==> src/rtl/mem_line_responder.sv <==
// mem_line_responder: line-granular backing memory behind a cache fill/write-back
// port. Requests queue in a small circular FIFO and are served strictly in
// order. Each one takes LATENCY cycles, and its response is held until the
// cache acknowledges it.
module mem_line_responder #(
  parameter int N_ELEMENTS  = 2,
  parameter int N_BYTES     = 4,
  parameter int PA_WIDTH    = 8,
  parameter int LATENCY     = 4,
  parameter int QUEUE_DEPTH = 2
) (
  input  logic                                clk,
  input  logic                                rst,
  input  logic                                i_mem_enable,
  input  logic                                i_mem_type,
  input  logic [PA_WIDTH-1:0]                 i_mem_addr,
  input  logic [N_ELEMENTS*N_BYTES*8-1:0]     i_mem_data,
  output logic                                o_full,
  output logic                                o_busy,
  output logic                                o_resp_valid,
  output logic                                o_resp_type,
  output logic [PA_WIDTH-1:0]                 o_resp_addr,
  output logic [N_ELEMENTS*N_BYTES*8-1:0]     o_resp_data,
  input  logic                                i_resp_ack,
  output logic                                o_overflow
);

  localparam int LINE_WIDTH  = N_ELEMENTS * N_BYTES * 8;
  localparam int OFF_W       = $clog2(N_ELEMENTS * N_BYTES);
  localparam int IDX_W       = PA_WIDTH - OFF_W;
  localparam int N_MEM_LINES = 2 ** IDX_W;
  localparam int PTR_W       = (QUEUE_DEPTH > 1) ? $clog2(QUEUE_DEPTH) : 1;
  localparam int QCNT_W      = $clog2(QUEUE_DEPTH + 1);
  localparam int CNT_W       = (LATENCY > 1) ? $clog2(LATENCY) : 1;

  typedef enum logic [1:0] {
    S_IDLE,
    S_BUSY,
    S_RESP
  } state_t;

  // A queued request keeps only the line index; the offset is never needed again.
  typedef struct packed {
    logic                  typ;
    logic [IDX_W-1:0]      idx;
    logic [LINE_WIDTH-1:0] data;
  } req_t;

  logic [LINE_WIDTH-1:0] mem [N_MEM_LINES];
  req_t                  fifo [QUEUE_DEPTH];
  logic [PTR_W-1:0]      rd_ptr;
  logic [PTR_W-1:0]      wr_ptr;
  logic [QCNT_W-1:0]     count;
  state_t                state;
  logic [CNT_W-1:0]      cnt;
  req_t                  work;
  logic                  push;
  logic                  pop;
  logic                  mem_we;
  req_t                  in_req;

  // The byte-offset bits are dropped on purpose: all access is whole-line.
  logic unused_offset;
  assign unused_offset = ^i_mem_addr[OFF_W-1:0];

  assign in_req = '{typ: i_mem_type, idx: i_mem_addr[PA_WIDTH-1:OFF_W], data: i_mem_data};

  assign o_full = (count == QCNT_W'(QUEUE_DEPTH));
  assign o_busy = (state != S_IDLE) || (count != '0);
  assign push   = i_mem_enable && !o_full;
  assign pop    = (state == S_IDLE) && (count != '0);
  assign mem_we = (state == S_BUSY) && (cnt == '0) && work.typ;

  // FIFO payload storage: written on push only.
  // NOTE: no reset on the payload slots; count and the pointers decide which are valid.
  always_ff @(posedge clk) begin
    if (push) fifo[wr_ptr] <= in_req;
  end

  // FIFO pointers and occupancy; a full FIFO rejects even when a pop frees a slot.
  always_ff @(posedge clk) begin
    if (rst) begin
      rd_ptr <= '0;
      wr_ptr <= '0;
      count  <= '0;
    end else begin
      if (push) wr_ptr <= (wr_ptr == PTR_W'(QUEUE_DEPTH - 1)) ? '0 : wr_ptr + PTR_W'(1);
      if (pop)  rd_ptr <= (rd_ptr == PTR_W'(QUEUE_DEPTH - 1)) ? '0 : rd_ptr + PTR_W'(1);
      case ({push, pop})
        2'b10:   count <= count + QCNT_W'(1);
        2'b01:   count <= count - QCNT_W'(1);
        default: count <= count;
      endcase
    end
  end

  // Sticky flag recording any request dropped because the FIFO was full.
  always_ff @(posedge clk) begin
    if (rst) o_overflow <= 1'b0;
    else if (i_mem_enable && o_full) o_overflow <= 1'b1;
  end

  // Line array: cleared on reset so untouched lines read back as zero.
  always_ff @(posedge clk) begin
    if (rst) begin
      for (int i = 0; i < N_MEM_LINES; i++) mem[i] <= '0;
    end else if (mem_we) begin
      mem[work.idx] <= work.data;
    end
  end

  // Service FSM: pop, count down the latency, then present and hold the response.
  always_ff @(posedge clk) begin
    if (rst) begin
      state        <= S_IDLE;
      cnt          <= '0;
      work         <= '0;
      o_resp_valid <= 1'b0;
      o_resp_type  <= 1'b0;
      o_resp_addr  <= '0;
      o_resp_data  <= '0;
    end else begin
      case (state)
        S_IDLE: begin
          if (count != '0) begin
            work  <= fifo[rd_ptr];
            cnt   <= CNT_W'(LATENCY - 1);
            state <= S_BUSY;
          end
        end
        S_BUSY: begin
          if (cnt != '0) begin
            cnt <= cnt - CNT_W'(1);
          end else begin
            state        <= S_RESP;
            o_resp_valid <= 1'b1;
            o_resp_type  <= work.typ;
            o_resp_addr  <= {work.idx, {OFF_W{1'b0}}};
            // Writes echo their data; reads see every earlier write because
            // service is strictly one request at a time.
            o_resp_data  <= work.typ ? work.data : mem[work.idx];
          end
        end
        S_RESP: begin
          if (i_resp_ack) begin
            o_resp_valid <= 1'b0;
            state        <= S_IDLE;
          end
        end
        default: state <= S_IDLE;
      endcase
    end
  end

endmodule

==> config.mk <==
export PLATFORM = asap7
export DESIGN_NAME = mem_line_responder
export DESIGN_NICKNAME = d
export VERILOG_FILES = /design/src/rtl/mem_line_responder.sv
export SDC_FILE = /design/constraint.sdc
export NUM_CORES = 2
export LEC_CHECK = 0
export ABC_AREA = 1
export BUFFER_PORTS_ARGS = -buffer_cell BUFx2_ASAP7_75t_R
export CAP_MARGIN = 5
export CORE_MARGIN = 1
export CORE_UTILIZATION = 38
export CORNER = TC
export DETAILED_ROUTE_END_ITERATION = 12
export GPL_TIMING_DRIVEN = 1
export PLACE_DENSITY = 0.59
export SLEW_MARGIN = 5
export SYNTH_ARGS = -nofsm -noshare
export SYNTH_HDL_FRONTEND = slang
export SYNTH_SLANG_ARGS = --single-unit
==> constraint.sdc <==
# times in ps, capacitances in fF
create_clock -name clk -period 660 [get_ports clk]
set_clock_uncertainty 15 [all_clocks]
set_input_delay 66 -clock clk [delete_from_list [all_inputs] [get_ports clk]]
set_output_delay 66 -clock clk [all_outputs]
set_load 0.5 [all_outputs]
### Word-level counts from Yosys, hierarchy flattened

Memories as Yosys holds them, arrays and structs flattened. A register that Yosys moved wholly into a read port is not among the register bits.
Index checks and enable logic that the tools add are counted.

| cells by class | value |
|---|---|
| add/subtract/negate cells | 5 |
| eq/ne operators | 9 |
| multiplexer cells | 23 |
| bitwise logic cells | 1 |
| reductions and logical operators | 21 |

Operator list:

| operator | number |
|---|---|
| $mux W64 | 1 |
| $reduce_or A64 Y1 | 1 |
| $mux W1 | 12 |
| $reduce_bool A2 Y1 | 6 |
| $mux W2 | 5 |
| $reduce_and A3 Y1 | 3 |
| $pmux W2 S2 | 2 |
| $eq A2 B2 Y1 const B | 3 |
| $pmux W2 S3 | 1 |
| $logic_and A1 B1 Y1 | 5 |
| $mux W5 | 1 |
| $eq A2 B1 Y1 const B | 2 |
| $logic_not A2 Y1 | 2 |
| $ne A2 B1 Y1 const B | 2 |
| $ne A2 B2 Y1 const B | 2 |
| $reduce_and A2 Y1 | 2 |
| $sub A2 B1 Y2 const B | 2 |
| $add A1 B1 Y1 const B | 2 |
| $add A2 B1 Y2 const B | 1 |
| $pmux W1 S2 | 1 |
| $logic_not A1 Y1 | 1 |
| $logic_or A1 B1 Y1 | 1 |
| $not A1 Y1 | 1 |

| storage, ports and cells | value |
|---|---|
| flip-flop bits (word level) | 16 |
| memory bits (writable) | 2188 |
| bits of input ports | 77 |
| output and inout port bits | 77 |
| word-level logic and storage cells | 70 |
| memories | 2 |

Memories:

| name | words | width | rd ports | clocked after Yosys merged registers in | wr ports | RTL line | RTL |
|---|---|---|---|---|---|---|---|
| mem | 32 | 64 | 1 | 1 | 32 | 49 | `logic [LINE_WIDTH-1:0] mem [N_MEM_LINES];` |
| fifo | 2 | 70 | 1 | 1 | 1 | 50 | `req_t fifo [QUEUE_DEPTH];` |

### Logic depth before layout (Yosys ltp)

| depth | value |
|---|---|
| depth in word-level cells | 8 |
| mapped depth | 12 |
| depth with buffers taken out | 8 |

### Worst setup path before layout

No wires, ideal clock.

| timing | value |
|---|---|
| kind | register to register |
| start | register work[66] in the netlist's numbering |
| end | memory mem[18][10] in the netlist's numbering |
| data arrival time | 282.6 ps |
| path slack | 343.9 ps |
| cell stages (with the launch flop) | 9 |
| clock period less this slack | 316.1 ps |
| cells stage by stage | DFFHQNx1 -> INVx1 -> OR3x1 -> BUFx2 -> INVx3 -> AND3x1 -> BUFx3 -> BUFx3 -> AO22x2 |

RTL lines:

| item | RTL line | RTL |
|---|---|---|
| start: declaration | 56 | `req_t work;` |
| start signal: assignment | 126 | `work <= fifo[rd_ptr];` |
| end: declaration | 49 |  |

==> impl_results.md <==
* Power Dens Cells at 7422 nW/µm²
* Clock-pin slew on the worst setup and hold paths at approximately 20 ps
* Cell Count, Final, Fillers Out at 12480
* Post-CTS Setup Inserts at 0
* Max VDD drop at 0.008479 V
* Clock root buffer: BUFx16f
* Routability cong. at between 0.5 and 0.6
* Skew-Pair Late Insertion Delay at 123 ps
* Die height at about 67 µm
* DRT antenna net count at 0
* Crit-path max FO at 26
* WL final at 48.95 mm
* Syn Inst Count at 11740
* Crit path kind: flip-flop to flip-flop
* Die Wd at about 67 µm
* Crit end category: flip-flop
* Hpwl dp at 25.94 mm
* Post_cts resized at 0
* Slew Viols, Final at 23
* Final Cycle Share at 0.8910
* Maximum root-to-sink buffer count at 4
* Max Cap Violations at 0
* Effective utilization at floorplan at 0.3813
* GRT Total Usage at 0.1266
* # setup viols final at 0
* Leak Pwr at 1542 nW
* Global routing's busiest layer: M2
* Core area at between 4000 and 5000 µm²
* Total die area at about 4500 µm²
* H-tree Lvls at 4
* GRT overflow at 0
* I/O pin total at 154
* Slew HR at -0.04507
* Ys flop type: DFFHQNx1
* First-pass GRT wire length at between 60 and 70 mm
* Input/output buffers at 147
* Synth top area share at 0.4283
* Antenna Cells at 0
* Dpl cells at about 12000
* Outcome: finished with violations
* Vias per cell at approximately 9
* Synth cell count leaders: DFFHQNx1, INVx1, AO22x2
* Crit path DAT at approximately 680 ps
* Site Rows at 239
* CTS Hold Bufs at roughly 440
* CTS tree: done
* Seq cells post-synth at ~2300
* Via Count at ~110k
* Share of cells above drive strength 1 at 0.2630
* Crit-path max cell delay at 93 ps
* Failing checks: slew limit
* Area Growth Syn to Fin at 5.375%
* Synth cell types at 32
* Worst EP required at 757 ps
* M2 usage at 0.2978
* Syn Area/Cell at between 0.1 and 0.15 µm²
* Max Fclk at roughly 1700 MHz
* Mapped Area at 1592 µm²
* Critical Path, Cell by Cell: OR3x1, INVx2, AND3x1, NOR2x2, BUFx6f, AO22x2
* Clock period minus worst slack at 588.1 ps
* Final-stage net count at 11740
* M3 usage at 0.2643
* Syn. warnings at 1
* Vias in the first global route at 96400
* HP Class: primary input to flip-flop
* CP startpoint kind: flip-flop
* RSZ-0062 raised after global routing: false
* Setup TNS at 0 ps
* Total CTS buffers at 134
* Area leader, netlist: DFFHQNx1
* Largest cells by area after synthesis: DFFHQNx1, AO22x2, NOR2x1
* Largest net degree at the start of global routing at 86
* Post-synthesis sequential area ratio at 0.4283
* Drt drc at 0
* Final hold vios at 0
* WL per Instance at 3.921 µm
* DRT Pass-1 Iters at 7
* Slowest cell on crit path: INVx2
* Most frequent cell after synthesis: DFFHQNx1
* # clock sinks at 2338
* Post-synthesis async set-or-reset flop share at 0
* M4 usage in global routing at 0.03627
* Worst-margin pin slew at 334.4 ps
* DR iter-0 viols at about 1800
## state kept, by name, summed over array words and instances (netlist names)
signal / flops
rd_ptr: 1
work: 70
mem: 2048
wr_ptr: 1
o_resp_valid: 1
o_overflow: 1
o_resp_data: 64
o_resp_type: 1
state: 2
cnt: 2
fifo: 140
o_resp_addr: 5
count: 2
## final timing paths
check,start,to,slack [ps],cells past startpoint
worst max-delay path,work[68]$_SDFFE_PP0P_,mem[29][58]$_SDFFCE_PN0P_,72,6
worst min-delay path,rst,count[0]$_SDFFE_PP0P_,30,6
worst max register to register,work[68]$_SDFFE_PP0P_,mem[29][58]$_SDFFCE_PN0P_,72,6
worst min register to register,o_resp_type$_SDFFE_PP0P_,o_resp_type$_SDFFE_PP0P_,50,2
## critical path, delay by kind of cell, from the launching register on
kind,cells,cell delay [ps]
buffers and inverters,2,152
AOI/OAI and AO/OA,1,55
DFF,1,75
and+or+nand+nor,3,199
## layer usage
layer | up-vias | wire length [µm] | share of wire
M1 | 38580 | - | -
M2 | 63950 | 18100 | 0.37
M6 | 0 | 10 | 0.00020
M4 | 678 | 6006 | 0.12
M5 | 8 | 968 | 0.020
M3 | 8154 | 23870 | 0.49
M7 | - | 0 | 0
## power breakdown
group          internal, mW  switching (mW)
registers              4.57           0.168
logic                 0.756            2.91
clock network          2.44            1.60
total                  7.77            4.67
## final cells by class
cell class,instances,area [µm²]
well taps,719,20.97
inverters,2212,97.57
flip-flops and latches,2338,681.9
multi-input cells,6122,724.5
clock inverters,36,4.972
fillers,18520,2497
tie cells,3,0.1312
repair buffers,852,76.03
clock buffers,202,71.19
## metrics by stage
stage	utilization	instance area, µm²	hold WS (ps)	worst slack, ps	power [mW]
after floorplan	-	1592	47.68	343.9	7.749
after global placement	0.3752	1566	49.74	114.6	8.328
after detailed placement	0.3752	1566	49.18	111.4	8.348
after CTS	0.4011	1674	4.027	100.7	12.35
after global routing	0.4018	1677	17.82	67.65	12.67
final	0.4018	1677	29.57	71.92	12.45
## cell usage in the layout (no fill, tap or decap), types with 2 or more instances in the layout
cell / n
DFFHQNx1: 2334
AOI21x1: 322
OAI21x1: 897
NAND3x1: 129
AND3x4: 4
INVx8: 4
BUFx24: 144
BUFx16f: 17
NOR2x2: 31
INVx5: 5
OA211x2: 72
AO21x1: 144
AND3x1: 31
BUFx3: 149
BUFx10: 32
AO22x2: 1800
CKINVDCx12: 3
INVx1: 2196
CKINVDCx14: 2
AND3x2: 2
OAI22x1: 384
AO22x1: 253
INVx3: 23
NAND2x1: 200
INVx2: 8
OR3x1: 78
NOR2x1: 1699
BUFx6f: 92
BUFx4f: 14
TIELOx1: 3
BUFx2: 606
INVx6: 3
AND2x2: 5
OA21x2: 69
DFFHQNx3: 4
## cell families (layout without fill, tap and decap cells)
logic type / Yosys count / in the layout / synth area share
AO/OA/AOI/OAI: 3942 / 3942 / 0.3280
buffers and inverters: 3282 / 3302 / 0.1165
flip-flops: 2338 / 2338 / 0.4283
AND/OR/NAND/NOR: 2179 / 2179 / 0.1271
other: 1 / 3 / 0.00002748
XOR/XNOR: 1 / 1 / 0.0001008
(Power assumes the default switching activity.)
